Note: the PDK is modified. The flow below ran on IHP SG13G2 with a modified .lib file, in which the cells' delays, pin capacitances and power were randomly rescaled. The results are therefore not those of the original IHP SG13G2. The other PDK files (.lef, .gds, wire RC) are unchanged.

[src/rtl/execute_stage.sv]
// EX stage: ID/EX latch, ALU/address/branch evaluation, 32-cycle shift-add multiplier
// and sticky halt capture. Results are registered for the memory-access stage.
module execute_stage #(
  parameter int unsigned XLEN       = 32,
  parameter int unsigned MUL_CYCLES = 32
) (
  input  logic            clk,
  input  logic            rst,
  input  logic            in_valid,
  output logic            ex_ready,
  input  logic [XLEN-1:0] A,
  input  logic [XLEN-1:0] B,
  input  logic [XLEN-1:0] D,
  input  logic [XLEN-1:0] Imm,
  input  logic [XLEN-1:0] NPC_id,
  input  logic [XLEN-1:0] IR_id,
  input  logic            hlt,
  output logic            ex_valid,
  output logic [XLEN-1:0] ALUOut,
  output logic [XLEN-1:0] store_data,
  output logic [XLEN-1:0] IR_ex,
  output logic [XLEN-1:0] NPC_ex,
  output logic            cond,
  output logic [XLEN-1:0] br_target,
  output logic            hlt_ex
);

  localparam int unsigned CntW = $clog2(MUL_CYCLES) + 1;

  localparam logic [5:0] OpAdd  = 6'h00;
  localparam logic [5:0] OpSub  = 6'h01;
  localparam logic [5:0] OpAnd  = 6'h02;
  localparam logic [5:0] OpOr   = 6'h03;
  localparam logic [5:0] OpXor  = 6'h04;
  localparam logic [5:0] OpSlt  = 6'h05;
  localparam logic [5:0] OpMul  = 6'h06;
  localparam logic [5:0] OpAddi = 6'h08;
  localparam logic [5:0] OpSubi = 6'h09;
  localparam logic [5:0] OpSlti = 6'h0A;
  localparam logic [5:0] OpLw   = 6'h0B;
  localparam logic [5:0] OpSw   = 6'h0C;
  localparam logic [5:0] OpBeqz = 6'h0D;
  localparam logic [5:0] OpBnez = 6'h0E;
  localparam logic [5:0] OpHlt  = 6'h3F;

  typedef enum logic [1:0] {StIdle, StMulBusy, StHalted} state_e;

  state_e          r_state;
  state_e          w_state_next;

  logic [XLEN-1:0] r_alu_out;
  logic [XLEN-1:0] r_store_data;
  logic [XLEN-1:0] r_ir;
  logic [XLEN-1:0] r_npc;
  logic [XLEN-1:0] r_br_target;
  logic            r_cond;
  logic            r_ex_valid;
  logic            r_hlt;

  // Multiplier working registers plus the MUL's pass-through fields, held until completion
  logic [XLEN-1:0] r_mcand;
  logic [XLEN-1:0] r_mplier;
  logic [XLEN-1:0] r_acc;
  logic [CntW-1:0] r_cnt;
  logic [XLEN-1:0] r_mul_ir;
  logic [XLEN-1:0] r_mul_npc;
  logic [XLEN-1:0] r_mul_d;
  logic [XLEN-1:0] r_mul_br;

  logic [5:0]      w_opcode;
  logic            w_accept;
  logic            w_is_hlt;
  logic            w_is_mul;
  logic            w_mul_done;
  logic            w_cond;
  logic [XLEN-1:0] w_alu;
  logic [XLEN-1:0] w_br_target;
  logic [XLEN-1:0] w_partial;

  assign ex_ready = (r_state == StIdle);

  always_comb begin
    w_opcode    = IR_id[31:26];
    w_accept    = in_valid && ex_ready;
    w_is_hlt    = hlt || (w_opcode == OpHlt);
    w_is_mul    = !w_is_hlt && (w_opcode == OpMul);
    w_br_target = NPC_id + Imm;
    w_mul_done  = (r_state == StMulBusy) && (r_cnt == CntW'(MUL_CYCLES - 1));
    w_partial   = r_mplier[0] ? (r_acc + r_mcand) : r_acc;
  end

  always_comb begin
    w_alu  = '0;
    w_cond = 1'b0;
    unique case (w_opcode)
      OpAdd:       w_alu = A + B;
      OpSub:       w_alu = A - B;
      OpAnd:       w_alu = A & B;
      OpOr:        w_alu = A | B;
      OpXor:       w_alu = A ^ B;
      OpSlt:       w_alu = {{(XLEN-1){1'b0}}, ($signed(A) < $signed(B))};
      OpAddi:      w_alu = A + Imm;
      OpSubi:      w_alu = A - Imm;
      OpSlti:      w_alu = {{(XLEN-1){1'b0}}, ($signed(A) < $signed(Imm))};
      OpLw, OpSw:  w_alu = A + Imm;
      OpBeqz: begin
        w_alu  = w_br_target;
        w_cond = (A == '0);
      end
      OpBnez: begin
        w_alu  = w_br_target;
        w_cond = (A != '0);
      end
      default:     w_alu = '0;
    endcase
    // The hlt flag overrides whatever the opcode decodes to
    if (w_is_hlt) begin
      w_alu  = '0;
      w_cond = 1'b0;
    end
  end

  always_comb begin
    w_state_next = r_state;
    unique case (r_state)
      StIdle: begin
        if (w_accept && w_is_hlt) begin
          w_state_next = StHalted;
        end else if (w_accept && w_is_mul) begin
          w_state_next = StMulBusy;
        end
      end
      StMulBusy: if (w_mul_done) w_state_next = StIdle;
      StHalted:  w_state_next = StHalted;
      default:   w_state_next = StIdle;
    endcase
  end

  always_ff @(posedge clk) begin
    if (rst) begin
      r_state <= StIdle;
    end else begin
      r_state <= w_state_next;
    end
  end

  always_ff @(posedge clk) begin
    if (rst) begin
      r_alu_out    <= '0;
      r_store_data <= '0;
      r_ir         <= '0;
      r_npc        <= '0;
      r_br_target  <= '0;
      r_cond       <= 1'b0;
      r_ex_valid   <= 1'b0;
      r_hlt        <= 1'b0;
      r_mcand      <= '0;
      r_mplier     <= '0;
      r_acc        <= '0;
      r_cnt        <= '0;
      r_mul_ir     <= '0;
      r_mul_npc    <= '0;
      r_mul_d      <= '0;
      r_mul_br     <= '0;
    end else begin
      r_ex_valid <= 1'b0;
      unique case (r_state)
        StIdle: begin
          if (w_accept && w_is_mul) begin
            r_mcand   <= A;
            r_mplier  <= B;
            r_acc     <= '0;
            r_cnt     <= '0;
            r_mul_ir  <= IR_id;
            r_mul_npc <= NPC_id;
            r_mul_d   <= D;
            r_mul_br  <= w_br_target;
          end else if (w_accept) begin
            r_alu_out    <= w_alu;
            r_store_data <= D;
            r_ir         <= IR_id;
            r_npc        <= NPC_id;
            r_br_target  <= w_br_target;
            r_cond       <= w_cond;
            r_ex_valid   <= 1'b1;
            if (w_is_hlt) r_hlt <= 1'b1;
          end
        end
        StMulBusy: begin
          r_acc    <= w_partial;
          r_mcand  <= r_mcand << 1;
          r_mplier <= r_mplier >> 1;
          r_cnt    <= r_cnt + CntW'(1);
          if (w_mul_done) begin
            r_alu_out    <= w_partial;
            r_store_data <= r_mul_d;
            r_ir         <= r_mul_ir;
            r_npc        <= r_mul_npc;
            r_br_target  <= r_mul_br;
            r_cond       <= 1'b0;
            r_ex_valid   <= 1'b1;
          end
        end
        default: ;
      endcase
    end
  end

  assign ALUOut     = r_alu_out;
  assign store_data = r_store_data;
  assign IR_ex      = r_ir;
  assign NPC_ex     = r_npc;
  assign br_target  = r_br_target;
  assign cond       = r_cond;
  assign ex_valid   = r_ex_valid;
  assign hlt_ex     = r_hlt;

endmodule

[config.mk]
export PLATFORM = ihp-sg13g2
export DESIGN_NAME = execute_stage
export DESIGN_NICKNAME = d
export VERILOG_FILES = /design/src/rtl/execute_stage.sv
export SDC_FILE = /design/constraint.sdc
export NUM_CORES = 1
export LEC_CHECK = 0
export ABC_AREA = 1
export BUFFER_PORTS_ARGS = -buffer_cell sg13g2_buf_1
export CAP_MARGIN = 20
export CORE_MARGIN = 25
export CORE_UTILIZATION = 47
export CTS_CLUSTER_SIZE = 8
export DETAILED_ROUTE_END_ITERATION = 8
export LIB_FILES = /design/modified/sg13g2_stdcell_typ_1p20V_25C.lib
export MAX_ROUTING_LAYER = Metal4
export PLACE_DENSITY = 0.76
export SKIP_LAST_GASP = 1
export SYNTH_ARGS = -nofsm -noshare
export SYNTH_HDL_FRONTEND = slang
export SYNTH_SLANG_ARGS = --single-unit
[constraint.sdc]
create_clock -name clk -period 2.42 [get_ports clk]
set_input_delay 0 -clock clk [delete_from_list [all_inputs] [get_ports clk]]
set_output_delay 0 -clock clk [all_outputs]
set_load 0.02 [all_outputs]
[ihp-sg13g2_excerpts/config.mk]
# Excerpt of ihp-sg13g2/config.mk
# The design's config.mk overrides what is set with ?=.
export DONT_USE_CELLS += \
sg13g2_lgcp_1 \
sg13g2_sighold \
sg13g2_slgcp_1 \
sg13g2_dfrbp_2
export CORE_MARGIN ?= 17.5
export PLACE_DENSITY ?= 0.65
export MIN_ROUTING_LAYER    ?= Metal2
export MAX_ROUTING_LAYER    ?= Metal5
[ihp-sg13g2_excerpts/tech.lef]
# Excerpt of ihp-sg13g2/lef/sg13g2_tech.lef
LAYER Metal1
  TYPE ROUTING ;
  DIRECTION HORIZONTAL ;
  PITCH 0.42 ;
  WIDTH 0.16 ;
END Metal1
LAYER Metal2
  TYPE ROUTING ;
  DIRECTION VERTICAL ;
  PITCH 0.48 ;
  WIDTH 0.20 ;
END Metal2
LAYER Metal3
  TYPE ROUTING ;
  DIRECTION HORIZONTAL ;
  PITCH 0.42 ;
  WIDTH 0.20 ;
END Metal3
LAYER Metal4
  TYPE ROUTING ;
  DIRECTION VERTICAL ;
  PITCH 0.48 ;
  WIDTH 0.20 ;
END Metal4
LAYER Metal5
  TYPE ROUTING ;
  DIRECTION HORIZONTAL ;
  PITCH 0.42 ;
  WIDTH 0.20 ;
END Metal5
# Excerpt of ihp-sg13g2/lef/sg13g2_stdcell.lef
SITE CoreSite
  CLASS CORE ;
  SIZE 0.48 BY 3.78 ;
END CoreSite
[ihp-sg13g2_excerpts/setRC.tcl]
# Excerpt of ihp-sg13g2/setRC.tcl
# Resistance in kohm and capacitance in pF, per um of wire. Final timing uses extracted values instead.
set_layer_rc -layer Metal2 -resistance 2.53519E-03 -capacitance 1.69121E-04
set_layer_rc -layer Metal3 -resistance 1.54329E-03 -capacitance 1.82832E-04
set_layer_rc -layer Metal4 -resistance 6.31424E-04 -capacitance 1.66454E-04
set_layer_rc -layer Metal5 -resistance 6.84051E-04 -capacitance 8.57431E-05
set_wire_rc -signal -resistance 2.07259E-03 -capacitance 1.73072E-04
set_wire_rc -clock -resistance 2.48603E-03 -capacitance 1.44812E-04
[ihp-sg13g2_excerpts/modified/cells.lib]
/* modified .lib (not the original values) */
/* Excerpt of the modified library that the flow read. It holds, for a selection of cell families,
   the type with the most total area after synthesis (run 1). Some cells of the worst setup path
   after synthesis (run 1) are included. Some of that path's arcs have their delay table, with only
   the index points near the path's slews and loads. Where several tables fit an arc's edges, the
   slowest sets its delay; tables that set no delay on this path are left out. Further tables are
   examples, with their first few index points only. Everything else is left out. */
/* /design/modified/sg13g2_stdcell_typ_1p20V_25C.lib (modified) */
library (sg13g2_stdcell_typ_1p20V_25C) {
  delay_model : table_lookup;
  capacitive_load_unit (1,pf);
  leakage_power_unit : "1pW";
  time_unit : "1ns";
  voltage_unit : "1V";
  nom_voltage : 1.2;
  power_lut_template (POWER_7x7ds1) {
    variable_1 : input_transition_time;
    variable_2 : total_output_net_capacitance;
  }
  lu_table_template (TIMING_DELAY_7x7ds1) {
    variable_1 : input_net_transition;
    variable_2 : total_output_net_capacitance;
  }
  power_lut_template (passive_POWER_7x1ds1) {
    variable_1 : input_transition_time;
  }
  cell (sg13g2_a21o_1) {
    area : 12.7008;
    pin (X) {
      direction : "output";
      function : "((A1*A2)+B1)";
      timing () {
        related_pin : "A1";
        timing_sense : positive_unate;
        timing_type : combinational;
        when : "!B1";
        cell_fall (TIMING_DELAY_7x7ds1) {
          index_1 ("0.0186, 0.0966");
          index_2 ("0.001, 0.0234");
          values ( \
            "0.091111, 0.154113", \
            "0.120695, 0.184368" \
          );
        }
      }
    }
    pin (A1) {
      direction : "input";
      capacitance : 0.00190231;
      rise_capacitance : 0.00189699;
      fall_capacitance : 0.00190763;
    }
    pin (A2) {
      direction : "input";
      capacitance : 0.00196514;
      rise_capacitance : 0.00199597;
      fall_capacitance : 0.0019343;
    }
    pin (B1) {
      direction : "input";
      capacitance : 0.00184214;
      rise_capacitance : 0.00188717;
      fall_capacitance : 0.00179712;
    }
  }
  cell (sg13g2_a21oi_1) {
    area : 9.072;
    cell_leakage_power : 161.413;
    pin (Y) {
      direction : "output";
      function : "!((A1*A2)+B1)";
      internal_power () {
        related_pin : "B1";
        rise_power (POWER_7x7ds1) {
          index_1 ("0.0186, 0.0966, 0.174");
          index_2 ("0.001, 0.0234, 0.039");
          values ( \
            "0.00213864, 0.00256534, 0.00252598", \
            "0.00208195, 0.00232801, 0.00237381", \
            "0.00222881, 0.00225501, 0.00231175" \
          );
        }
      }
    }
    pin (A1) {
      direction : "input";
      capacitance : 0.00210974;
      rise_capacitance : 0.00209014;
      fall_capacitance : 0.00212934;
    }
    pin (A2) {
      direction : "input";
      capacitance : 0.00213464;
      rise_capacitance : 0.00216707;
      fall_capacitance : 0.00210221;
    }
    pin (B1) {
      direction : "input";
      capacitance : 0.0020148;
      rise_capacitance : 0.00206416;
      fall_capacitance : 0.00196545;
    }
  }
  cell (sg13g2_and2_1) {
    area : 9.072;
    cell_leakage_power : 243.57;
    pin (X) {
      direction : "output";
      function : "(A*B)";
      timing () {
        related_pin : "A";
        timing_sense : positive_unate;
        timing_type : combinational;
        cell_rise (TIMING_DELAY_7x7ds1) {
          index_1 ("0.0186, 0.0966");
          index_2 ("0.001, 0.0234");
          values ( \
            "0.053701, 0.109416", \
            "0.0797746, 0.136278" \
          );
        }
      }
    }
    pin (A) {
      direction : "input";
      capacitance : 0.00190692;
      rise_capacitance : 0.00190828;
      fall_capacitance : 0.00190556;
    }
    pin (B) {
      direction : "input";
      capacitance : 0.00190209;
      rise_capacitance : 0.00194212;
      fall_capacitance : 0.00186206;
    }
  }
  cell (sg13g2_buf_1) {
    area : 7.2576;
    cell_leakage_power : 137.896;
    pin (X) {
      direction : "output";
      function : "A";
    }
    pin (A) {
      direction : "input";
      capacitance : 0.00174281;
      rise_capacitance : 0.0017654;
      fall_capacitance : 0.00172022;
    }
  }
  cell (sg13g2_buf_4) {
    area : 14.5152;
    pin (X) {
      direction : "output";
      function : "A";
      timing () {
        related_pin : "A";
        timing_sense : positive_unate;
        timing_type : combinational;
        cell_rise (TIMING_DELAY_7x7ds1) {
          index_1 ("0.0186, 0.0966, 0.174");
          index_2 ("0.001, 0.0936, 0.156");
          values ( \
            "0.0970819, 0.200667, 0.260977", \
            "0.15421, 0.259415, 0.319411", \
            "0.194635, 0.303228, 0.362992" \
          );
        }
      }
    }
    pin (A) {
      direction : "input";
      capacitance : 0.00285066;
      rise_capacitance : 0.00297158;
      fall_capacitance : 0.00272973;
    }
  }
  cell (sg13g2_dfrbpq_1) {
    area : 48.9888;
    cell_leakage_power : 760.669;
    pin (Q) {
      direction : "output";
      function : "IQ";
      timing () {
        related_pin : "CLK";
        timing_sense : non_unate;
        timing_type : rising_edge;
        cell_rise (TIMING_DELAY_7x7ds1) {
          index_1 ("0.0186, 0.0966");
          index_2 ("0.001, 0.0234");
          values ( \
            "0.19539, 0.276945", \
            "0.242354, 0.324627" \
          );
        }
      }
    }
    pin (CLK) {
      direction : "input";
      capacitance : 0.00288047;
      rise_capacitance : 0.00308812;
      fall_capacitance : 0.0026382;
      internal_power () {
        rise_power (passive_POWER_7x1ds1) {
          index_1 ("0.0186, 0.0966");
          values ( \
            "0.010384, 0.0100209" \
          );
        }
      }
    }
    pin (D) {
      direction : "input";
      capacitance : 0.0014764;
      rise_capacitance : 0.00146591;
      fall_capacitance : 0.00148691;
    }
    pin (RESET_B) {
      direction : "input";
      capacitance : 0.00529013;
      rise_capacitance : 0.00530045;
      fall_capacitance : 0.00528152;
    }
    ff (IQ,IQN) {
      clear : "RESET_B'";
      clocked_on : "CLK";
      next_state : "D";
    }
  }
  cell (sg13g2_inv_1) {
    area : 5.4432;
    cell_leakage_power : 86.9444;
    pin (Y) {
      direction : "output";
      function : "!(A)";
      timing () {
        related_pin : "A";
        timing_sense : negative_unate;
        timing_type : combinational;
        cell_fall (TIMING_DELAY_7x7ds1) {
          index_1 ("0.0186, 0.0966, 0.174");
          index_2 ("0.001, 0.0234");
          values ( \
            "0.0248548, 0.0901852", \
            "0.0496053, 0.147312", \
            "0.0630085, 0.189869" \
          );
        }
      }
    }
    pin (A) {
      direction : "input";
      capacitance : 0.00220794;
      rise_capacitance : 0.00224778;
      fall_capacitance : 0.0021681;
    }
  }
  cell (sg13g2_nand2_1) {
    area : 7.2576;
    cell_leakage_power : 155.179;
    pin (Y) {
      direction : "output";
      function : "!(A*B)";
      timing () {
        related_pin : "A";
        timing_sense : negative_unate;
        timing_type : combinational;
        cell_rise (TIMING_DELAY_7x7ds1) {
          index_1 ("0.0186, 0.0966");
          index_2 ("0.001, 0.0234");
          values ( \
            "0.0306693, 0.117261", \
            "0.0590026, 0.174843" \
          );
        }
      }
    }
    pin (A) {
      direction : "input";
      capacitance : 0.00230874;
      rise_capacitance : 0.00234211;
      fall_capacitance : 0.00227538;
    }
    pin (B) {
      direction : "input";
      capacitance : 0.0023825;
      rise_capacitance : 0.00247682;
      fall_capacitance : 0.00228816;
    }
  }
  cell (sg13g2_nor2_1) {
    area : 7.2576;
    cell_leakage_power : 145.945;
    pin (Y) {
      direction : "output";
      function : "!(A+B)";
      internal_power () {
        related_pin : "B";
        rise_power (POWER_7x7ds1) {
          index_1 ("0.0186, 0.0966, 0.174");
          index_2 ("0.001, 0.0234, 0.039");
          values ( \
            "0.0023832, 0.00282896, 0.00283163", \
            "0.0022942, 0.00255872, 0.00259661", \
            "0.00245861, 0.00253512, 0.00255543" \
          );
        }
      }
    }
    pin (A) {
      direction : "input";
      capacitance : 0.0022197;
      rise_capacitance : 0.00219889;
      fall_capacitance : 0.0022405;
    }
    pin (B) {
      direction : "input";
      capacitance : 0.00213091;
      rise_capacitance : 0.00218472;
      fall_capacitance : 0.0020771;
    }
  }
  cell (sg13g2_nor3_2) {
    area : 16.3296;
    pin (Y) {
      direction : "output";
      function : "!(A+B+C)";
      timing () {
        related_pin : "C";
        timing_sense : negative_unate;
        timing_type : combinational;
        cell_rise (TIMING_DELAY_7x7ds1) {
          index_1 ("0.0186, 0.0966");
          index_2 ("0.001, 0.0468, 0.078");
          values ( \
            "0.0393532, 0.215497, 0.332145", \
            "0.0590983, 0.240413, 0.357671" \
          );
        }
      }
    }
    pin (A) {
      direction : "input";
      capacitance : 0.00420457;
      rise_capacitance : 0.00415655;
      fall_capacitance : 0.00425259;
    }
    pin (B) {
      direction : "input";
      capacitance : 0.00419881;
      rise_capacitance : 0.00419761;
      fall_capacitance : 0.00420001;
    }
    pin (C) {
      direction : "input";
      capacitance : 0.00406745;
      rise_capacitance : 0.0041925;
      fall_capacitance : 0.00394239;
    }
  }
  cell (sg13g2_o21ai_1) {
    area : 9.072;
    cell_leakage_power : 139.304;
    pin (Y) {
      direction : "output";
      function : "!((A1+A2)*B1)";
      timing () {
        related_pin : "A1";
        timing_sense : negative_unate;
        timing_type : combinational;
        cell_rise (TIMING_DELAY_7x7ds1) {
          index_1 ("0.0186, 0.0966, 0.174");
          index_2 ("0.001, 0.0234, 0.039");
          values ( \
            "0.0528048, 0.176665, 0.261477", \
            "0.0753252, 0.202265, 0.287301", \
            "0.0899684, 0.224174, 0.309521" \
          );
        }
      }
    }
    pin (A1) {
      direction : "input";
      capacitance : 0.00259609;
      rise_capacitance : 0.00266742;
      fall_capacitance : 0.00252477;
    }
    pin (A2) {
      direction : "input";
      capacitance : 0.00257226;
      rise_capacitance : 0.00271621;
      fall_capacitance : 0.00242832;
    }
    pin (B1) {
      direction : "input";
      capacitance : 0.00247142;
      rise_capacitance : 0.00254071;
      fall_capacitance : 0.00240212;
    }
  }
  cell (sg13g2_or2_1) {
    area : 9.072;
    cell_leakage_power : 171.194;
    pin (X) {
      direction : "output";
      function : "(A+B)";
      timing () {
        related_pin : "A";
        timing_sense : positive_unate;
        timing_type : combinational;
        cell_rise (TIMING_DELAY_7x7ds1) {
          index_1 ("0.0186, 0.0966, 0.174");
          index_2 ("0.001, 0.0234");
          values ( \
            "0.0563667, 0.122341", \
            "0.0935304, 0.160028", \
            "0.117497, 0.184864" \
          );
        }
      }
    }
    pin (A) {
      direction : "input";
      capacitance : 0.00204906;
      rise_capacitance : 0.00204122;
      fall_capacitance : 0.0020569;
    }
    pin (B) {
      direction : "input";
      capacitance : 0.00190661;
      rise_capacitance : 0.00194964;
      fall_capacitance : 0.00186357;
    }
  }
  cell (sg13g2_tiehi) {
    area : 7.2576;
    cell_leakage_power : 67.9373;
    pin (L_HI) {
      direction : "output";
      function : "1";
    }
  }
  cell (sg13g2_xnor2_1) {
    area : 14.5152;
    cell_leakage_power : 299.941;
    pin (Y) {
      direction : "output";
      function : "!(A^B)";
      timing () {
        related_pin : "A";
        timing_sense : non_unate;
        timing_type : combinational;
        cell_rise (TIMING_DELAY_7x7ds1) {
          index_1 ("0.0186, 0.0966, 0.174");
          index_2 ("0.001, 0.0234");
          values ( \
            "0.069627, 0.238611", \
            "0.10488, 0.279786", \
            "0.12678, 0.31535" \
          );
        }
      }
    }
    pin (A) {
      direction : "input";
      capacitance : 0.00387904;
      rise_capacitance : 0.00390194;
      fall_capacitance : 0.00385613;
    }
    pin (B) {
      direction : "input";
      capacitance : 0.00351093;
      rise_capacitance : 0.00352563;
      fall_capacitance : 0.00349624;
    }
  }
}
The following results are with the modified .lib, not the original.
Cells and area after synthesis (run 1), for the excerpt's cell types
- instances and area (cell ; number ; area (µm²)):
    dfrbpq_1 ; 395 ; 19350.6
    nor2_1 ; 940 ; 6822.1
    a21oi_1 ; 633 ; 5742.6
    o21ai_1 ; 515 ; 4672.1
    buf_1 ; 284 ; 2061.2
    inv_1 ; 373 ; 2030.3
    nor3_2 ; 86 ; 1404.3
    nand2_1 ; 74 ; 537.1
    xnor2_1 ; 32 ; 464.5
    and2_1 ; 39 ; 353.8
    buf_4 ; 16 ; 232.2
    a21o_1 ; 3 ; 38.1
    or2_1 ; 3 ; 27.2
    tiehi ; 1 ; 7.3
    types not in the excerpt (22) ; 637 ; 7984.0
    all cells ; 4031 ; 51727.3

Worst setup path after synthesis (run 1), arc by arc
OpenSTA, ideal clock, no wires.
- path kind: register to register
- clock arrival at the launching flip-flop: 0.0000 ns
- arc by arc (cell ; arc ; transitions ; input transition (ns) ; load (pF) ; arc delay (ns) ; arrival at the output (ns)):
    dfrbpq_1 ; CLK -> Q ; rise -> rise ; 0.0000 ; 0.0030 ; 0.1914 ; 0.1914
    buf_4 ; A -> X ; rise -> rise ; 0.0309 ; 0.0087 ; 0.1148 ; 0.3061
    inv_1 ; A -> Y ; rise -> fall ; 0.0370 ; 0.0041 ; 0.0409 ; 0.3470
    nor2_1 ; B -> Y ; fall -> rise ; 0.0286 ; 0.0056 ; 0.0559 ; 0.4029
    nor2b_1 ; B_N -> Y ; rise -> rise ; 0.0560 ; 0.0040 ; 0.0900 ; 0.4929
    a21oi_2 ; B1 -> Y ; rise -> fall ; 0.0524 ; 0.0054 ; 0.0344 ; 0.5273
    a21o_1 ; A1 -> X ; fall -> fall ; 0.0374 ; 0.0075 ; 0.1165 ; 0.6438
    nor2_2 ; B -> Y ; fall -> rise ; 0.0403 ; 0.0064 ; 0.0459 ; 0.6897
    nor3_2 ; C -> Y ; rise -> fall ; 0.0408 ; 0.0060 ; 0.0294 ; 0.7191
    nor3_2 ; C -> Y ; fall -> rise ; 0.0261 ; 0.0064 ; 0.0620 ; 0.7811
    nor3_2 ; C -> Y ; rise -> fall ; 0.0663 ; 0.0060 ; 0.0362 ; 0.8173
    nor3_1 ; C -> Y ; fall -> rise ; 0.0262 ; 0.0022 ; 0.0579 ; 0.8752
    [17 not listed] ; -- ; -- ; -- ; -- ; -- ; --
    nor2b_1 ; A -> Y ; fall -> rise ; 0.0295 ; 0.0022 ; 0.0388 ; 1.6552
    nor2_1 ; B -> Y ; rise -> fall ; 0.0335 ; 0.0041 ; 0.0288 ; 1.6840
    nor3_1 ; C -> Y ; fall -> rise ; 0.0247 ; 0.0042 ; 0.0728 ; 1.7568
    nor2_2 ; B -> Y ; rise -> fall ; 0.0803 ; 0.0061 ; 0.0380 ; 1.7948
    nor2_1 ; B -> Y ; fall -> rise ; 0.0255 ; 0.0044 ; 0.0489 ; 1.8437
    nor3_1 ; C -> Y ; rise -> fall ; 0.0484 ; 0.0042 ; 0.0350 ; 1.8787
    nor3_2 ; B -> Y ; fall -> rise ; 0.0296 ; 0.0046 ; 0.0718 ; 1.9504
    and2_1 ; A -> X ; rise -> rise ; 0.0579 ; 0.0022 ; 0.0698 ; 2.0202
    nor2_1 ; A -> Y ; rise -> fall ; 0.0200 ; 0.0040 ; 0.0278 ; 2.0480
    nor2_1 ; B -> Y ; fall -> rise ; 0.0219 ; 0.0017 ; 0.0344 ; 2.0824
    nor2b_1 ; B_N -> Y ; rise -> rise ; 0.0291 ; 0.0042 ; 0.0809 ; 2.1632
    nor2_2 ; B -> Y ; rise -> fall ; 0.0456 ; 0.0015 ; 0.0230 ; 2.1862
- arrival: 2.1862 ns
- required time: 2.2731 ns
- path slack: 0.0868 ns

The following results are with the modified .lib, not the original.
==> flow_summary.yaml, run 1 <==
detailed_routing:
  drtIter0Drc: 2158
  drc: 0
  dr_wl_metal4_mm: 10.2
  drt-vias-per-instance: 5.74
  wire_per_inst_um: 26.6
  metal2_length_mm: 68.2
  route.metal3.wl_mm: 62.8
  ant_nets: 0
  vias: 30500
  wl_mm: 141
  first_pass_iters: 5
timing:
  rsz0062_at_grt: "yes"
  hold_violations: 0
  period_needed_ns: 2.57
  setup_ws_ns: -0.153
  fin_setup_tns_ns: -1.17
  timing.final.crit_share: 1.06
  finalClockSkew_ns: 0.0170
  max-slew-margin-rel: 0.808
  fanout_violations: 0
  max_freq_mhz: 389
  worstMarginPinSlew_ns: 0.481
  maxSlewViolCount: 0
  setup_viol: 14
critical_path:
  cp.required_ns: 2.68
  crit_type: "flop to flop"
  r2r_end: "ALUOut[31]"
  max_stage_delay_ns: 0.23
  crit_arrival_ns: 2.83
  reg2reg_depth: 39
  end_kind: "flop"
  slowest_stage: "dfrbpq_1"
  cp-start-kind: "flop"
  crit_buf_inv: 0
  cp_common_cell: "nor2_2"
  crit-reg2reg-launch: "r_acc[1]"
  cp_max_fo: 2
  path_delay_family: "simple AND/OR/NAND/NOR gates"
  rrSetupSlack_ns: -0.15
synthesis:
  ys_seq_area_frac: 0.374
  ys_types: 36
  synth_most_common_cell: "nor2_1"
  synth.top_cell.area_share: 0.374
  netlist_area_um2: 51700
  ys_warn_count: 1
  syn_area_per_cell_um2: 12.8
  netlist_top_cells_count: "nor2_1, a21oi_1, o21ai_1, dfrbpq_1, inv_1"
  yosys.area.top_type: "dfrbpq_1"
  ys.flop_type: "dfrbpq_1"
  synthCells: 4031
  synthTopCellsByArea: "dfrbpq_1, nor2_1, a21oi_1"
  synth-seq-cells: 395
layout:
  stdcell_area_um2: 63600
  synthToLayoutAreaGrowth_pct: 22.9
  layout-drive-gt1-share: 0.0979
  final_util: 0.584
  finish.net_count: 5502
global_route:
  grt_pass1_wl_mm: 210
  globalRoute.totalOverflow: 0
  grt_max_degree: 9
  antenna_found_initial: 2
  grt_pass1_vias: 29500
  grt_usage: 0.168
placed_design:
  port_buffers: 359
  gp_congestion: 0.706
  place_area_um2: 57900
  dpl.hpwl_mm: 115
cts:
  cts.sinks: 395
  cts_buffers: 59
  cts_tree: "built"
  htreeDepth: 3
  clock_latency_ns: 0.41
  clk_pin_slew_worst_paths_ns: 0.04
  root_buffer: "buf_16"
  cts_buffer_depth: 3
floorplan:
  initial_core_util: 0.475
  die_area_um2: 146000
  die_h_um: 382
  die_w_um: 382
  num_io_pins: 360
  row_count: 87
  core_um2: 109000
  nWellTaps: 0
min_path:
  hold_class: "primary input to flop"
  holdPathEnd: "r_mul_br[0]"
  whs_path_depth: 4
  hold_path.startpoint: "Imm[0]"
power_and_ir_drop:
  powerDensity_nw_per_um2: 254
  leakage_nw: 3910
  vdd_drop_max_mv: 4.73
status:
  status: "finished with violations"
  violations: "negative setup slack"
flow_run:
  cap_violations: 0
[cells by family (layout without fill, tap and decap cells)]
logic type | Yosys count | in the layout | synth area share
buffers and inverters | 780 | 1668 | 0.126
other | 1 | 397 | 0.000140
DFF | 395 | 395 | 0.374
xor gates and xnor gates | 52 | 52 | 0.0146
AOI/OAI and AO/OA | 1217 | 1217 | 0.218
and+or+nand+nor | 1586 | 1586 | 0.267
[timing repair]
| action | 4_1_cts | 5_1_grt |
|---|---|---|
| hold buffers | 128 | 0 |
| setup endpoints to repair | 41 | 120 |
| endpoints found under the hold margin | 207 | 0 |
| resized for setup | 33 | 50 |
| pin swaps | 9 | 12 |
| setup buffers | 47 | 13 |
[cells in the final DEF, fill, tap and decap left out, types with 22 or more instances in the layout]
cell and instances:
tiehi 395, nor2_1 907, nor3_1 95, and2_1 39, nand2_1 74, inv_1 369, a21oi_2 25, nor4_1 23
inv_2 31, a21oi_1 620, o21ai_1 515, a22oi_1 32, xnor2_1 32, dfrbpq_1 394, nor2b_1 64, buf_16 65
buf_2 43, a221oi_1 22, nor3_2 97, nor2_2 159, buf_1 1020, dlygate4sd3_1 122, nor2b_2 73
[worst reg2reg max path: cells and delay by family, from the launching register on]
kind | cells | stage delay, ns
simple gates | 34 | 1.70
flops | 1 | 0.23
xor+xnor | 1 | 0.16
compound gates | 4 | 0.32
[how the worst max path moves through the flow]
stage                    start          to  cells after the start
global route          r_acc[1]  ALUOut[31]                     39
detailed placement   IR_id[26]  ALUOut[31]                     45
floorplan           r_mcand[0]  ALUOut[31]                     40
CTS                 r_mcand[1]  ALUOut[31]                     39
finish                r_acc[1]  ALUOut[31]                     39
global placement     IR_id[28]  ALUOut[29]                     41
[flip-flops by register name, summed over array words and instances (netlist names)]
| name | flops |
|---|---|
| ALUOut | 32 |
| IR_ex | 32 |
| NPC_ex | 32 |
| br_target | 32 |
| r_acc | 32 |
| r_mcand | 32 |
| r_mplier | 32 |
| r_mul_br | 32 |
| r_mul_d | 32 |
| r_mul_ir | 32 |
| r_mul_npc | 32 |
| store_data | 32 |
| r_cnt | 6 |
| r_state | 2 |
| cond | 1 |
| ex_valid | 1 |
| hlt_ex | 1 |
[power breakdown]
| group | switching, mW | internal [mW] |
|---|---|---|
| clock network | 1.95 | 3.37 |
| registers | 0.0795 | 8.55 |
| logic | 1.31 | 0.862 |
| total | 3.34 | 12.8 |
[stage by stage]
step           hold WS, ns  setup WS, ns  total power, mW  instances
3_3_place_gp         0.208        -0.297             10.7       5083
4_1_cts        0.000000722        -0.114             16.1       5326
5_1_grt             0.0280        -0.323             16.6       5315
2_1_floorplan        0.108        0.0868             10.0       4425
3_5_place_dp         0.210        -0.381             10.7       5083
6_report            0.0541        -0.153             16.1       5315
[area by class of cell]
type                            count  area [µm²]
Clock inverter                      1        10.9
Multi-Input combinational cell   2855       26100
Sequential cell                   395       19400
Timing Repair Buffer             1193        9900
Tie cell                          395        2870
Clock buffer                       67        2980
Antenna cell                        2        10.9
Inverter                          407        2310
Fill cell                        6078       45400
[per-layer routing]
metal,GRT usage,vias up,share of wire
Metal1,-,15600,-
Metal2,0.290,13700,0.48
Metal3,0.196,1259,0.44
Metal4,0.0119,0,0.072
Metal5,-,-,0
Note: power is estimated with default switching activity, not from simulation.
==> run 2: changes to the inputs <==
- SKIP_CTS_REPAIR_TIMING: not set -> 1
The following results are with the modified .lib, not the original.
==> run 2 against run 1 <==
- the run still ends with negative setup slack unresolved
- wire length decreased by 0.67%
- maximum frequency shrank 1.0%
- register-to-register slack lost 0.03 ns
- clock power is essentially flat
- largest power group unchanged
==> flow_summary.yaml, run 2 (synthesized netlist as in run 1, its figures left out) <==
critical_path:
  crit_type: "flop to flop"
  slowest_stage: "dfrbpq_1"
  cp_max_fo: 2
  crit_arrival_ns: 2.86
  cp.required_ns: 2.68
  cp_common_cell: "nor2_2"
  cp-start-kind: "flop"
  max_stage_delay_ns: 0.23
  end_kind: "flop"
floorplan:
  core_um2: 109000
  die_area_um2: 146000
  die_h_um: 382
  initial_core_util: 0.475
  row_count: 87
  die_w_um: 382
  nWellTaps: 0
  num_io_pins: 360
power_and_ir_drop:
  power.share.sequential: 0.536
  leakage_nw: 3940
  p_clk_frac: 0.330
  p_int_mw: 12.8
  swShare: 0.206
  p_sw_mw: 3.32
  comb_power_share: 0.134
  powerDensity_nw_per_um2: 255
  vdd_drop_max_mv: 4.95
timing:
  rsz0062_at_grt: "yes"
  timing.final.crit_share: 1.07
  setup_viol: 14
  period_needed_ns: 2.60
  worstMarginPinSlew_ns: 0.468
  finalClockSkew_ns: 0.0147
  fanout_violations: 0
  fin_setup_tns_ns: -1.46
  setup_ws_ns: -0.180
  worst_hold_slack_ns: 0.0148
  hold_violations: 0
  max_freq_mhz: 385
  max-slew-margin-rel: 0.814
  maxSlewViolCount: 0
cts:
  cts.sinks: 395
  cts_tree: "built"
  clock_latency_ns: 0.41
  htreeDepth: 3
  clk_pin_slew_worst_paths_ns: 0.04
  cts_buffer_depth: 3
  cts_buffers: 59
  root_buffer: "buf_16"
placed_design:
  dpl.hpwl_mm: 115
  gp_congestion: 0.706
  place_ws_ns: -0.381
  place_area_um2: 57900
  port_buffers: 359
global_route:
  antenna_found_initial: 2
  globalRoute.totalOverflow: 0
  grt_usage: 0.163
  grt_pass1_vias: 28400
  grt_pass1_wl_mm: 202
  grt_max_degree: 9
min_path:
  hold_class: "primary input to flop"
layout:
  final_util: 0.579
  fillCellCount: 6096
  finish.net_count: 5462
  multi_input_area_um2: 26100
  layout_commonest_cell: "buf_1"
  stdcell_area_um2: 63100
  layout-drive-gt1-share: 0.0977
  layout_common_cells: "buf_1, nor2_1, a21oi_1, o21ai_1, tiehi"
  synthToLayoutAreaGrowth_pct: 21.9
  regArea_um2: 19400
detailed_routing:
  drc: 0
  vias: 30400
  wire_per_inst_um: 26.6
  first_pass_iters: 5
  drt-vias-per-instance: 5.77
  wl_mm: 140
  ant_nets: 0
  drtIter0Drc: 2055
status:
  violations: "negative setup slack"
  status: "finished with violations"
flow_run:
  cap_violations: 0
## run 2: final cells by class
class | count | area share
Multi-Input combinational cell | 2855 | 0.414
Sequential cell | 395 | 0.307
Timing Repair Buffer | 1153 | 0.149
Clock buffer | 67 | 0.0472
Tie cell | 395 | 0.0455
Inverter | 407 | 0.0366
Clock inverter | 1 | 0.000173
Antenna cell | 2 | 0.000173
## run 2: per-layer routing
metal	wire (µm)	up-vias	share of wire	GRT usage
Metal5	0	-	0	-
Metal4	9310	0	0.066	0.00993
Metal3	62800	1232	0.45	0.194
Metal2	68200	13700	0.49	0.277
Metal1	-	15500	-	-
## run 2: final timing paths
kind | from | endpoint | slack [ns] | depth (start not counted)
worst min register to register | r_mul_ir[30] | r_mul_ir[30] | 0.32 | 1
worst max register to register | r_acc[1] | ALUOut[31] | -0.18 | 39
worst min-delay path | NPC_id[7] | r_mul_npc[7] | 0.01 | 4
worst max-delay path | r_acc[1] | ALUOut[31] | -0.18 | 39
## run 2: metrics by stage
stage                     total power, mW  cells
after global placement               10.7   5083
after detailed placement             10.7   5083
after floorplan                      10.0   4425
final                                16.1   5275
after CTS                            16.0   5151
after global routing                 16.6   5275
## run 2: critical path, delay by kind of cell (launching register included)
family | cells | cell delay, ns
compound gates | 4 | 0.32
xor+xnor | 1 | 0.15
flops | 1 | 0.23
simple gates | 34 | 1.76
## run 2: power by group through the flow
stage	Combinational (mW)	Sequential (mW)	Clock (mW)
2_1_floorplan	1.22	8.82	0
4_1_cts	2.01	8.63	5.34
5_1_grt	2.39	8.64	5.57
3_3_place_gp	1.95	8.72	0
3_5_place_dp	1.99	8.72	0
6_report	2.15	8.63	5.32
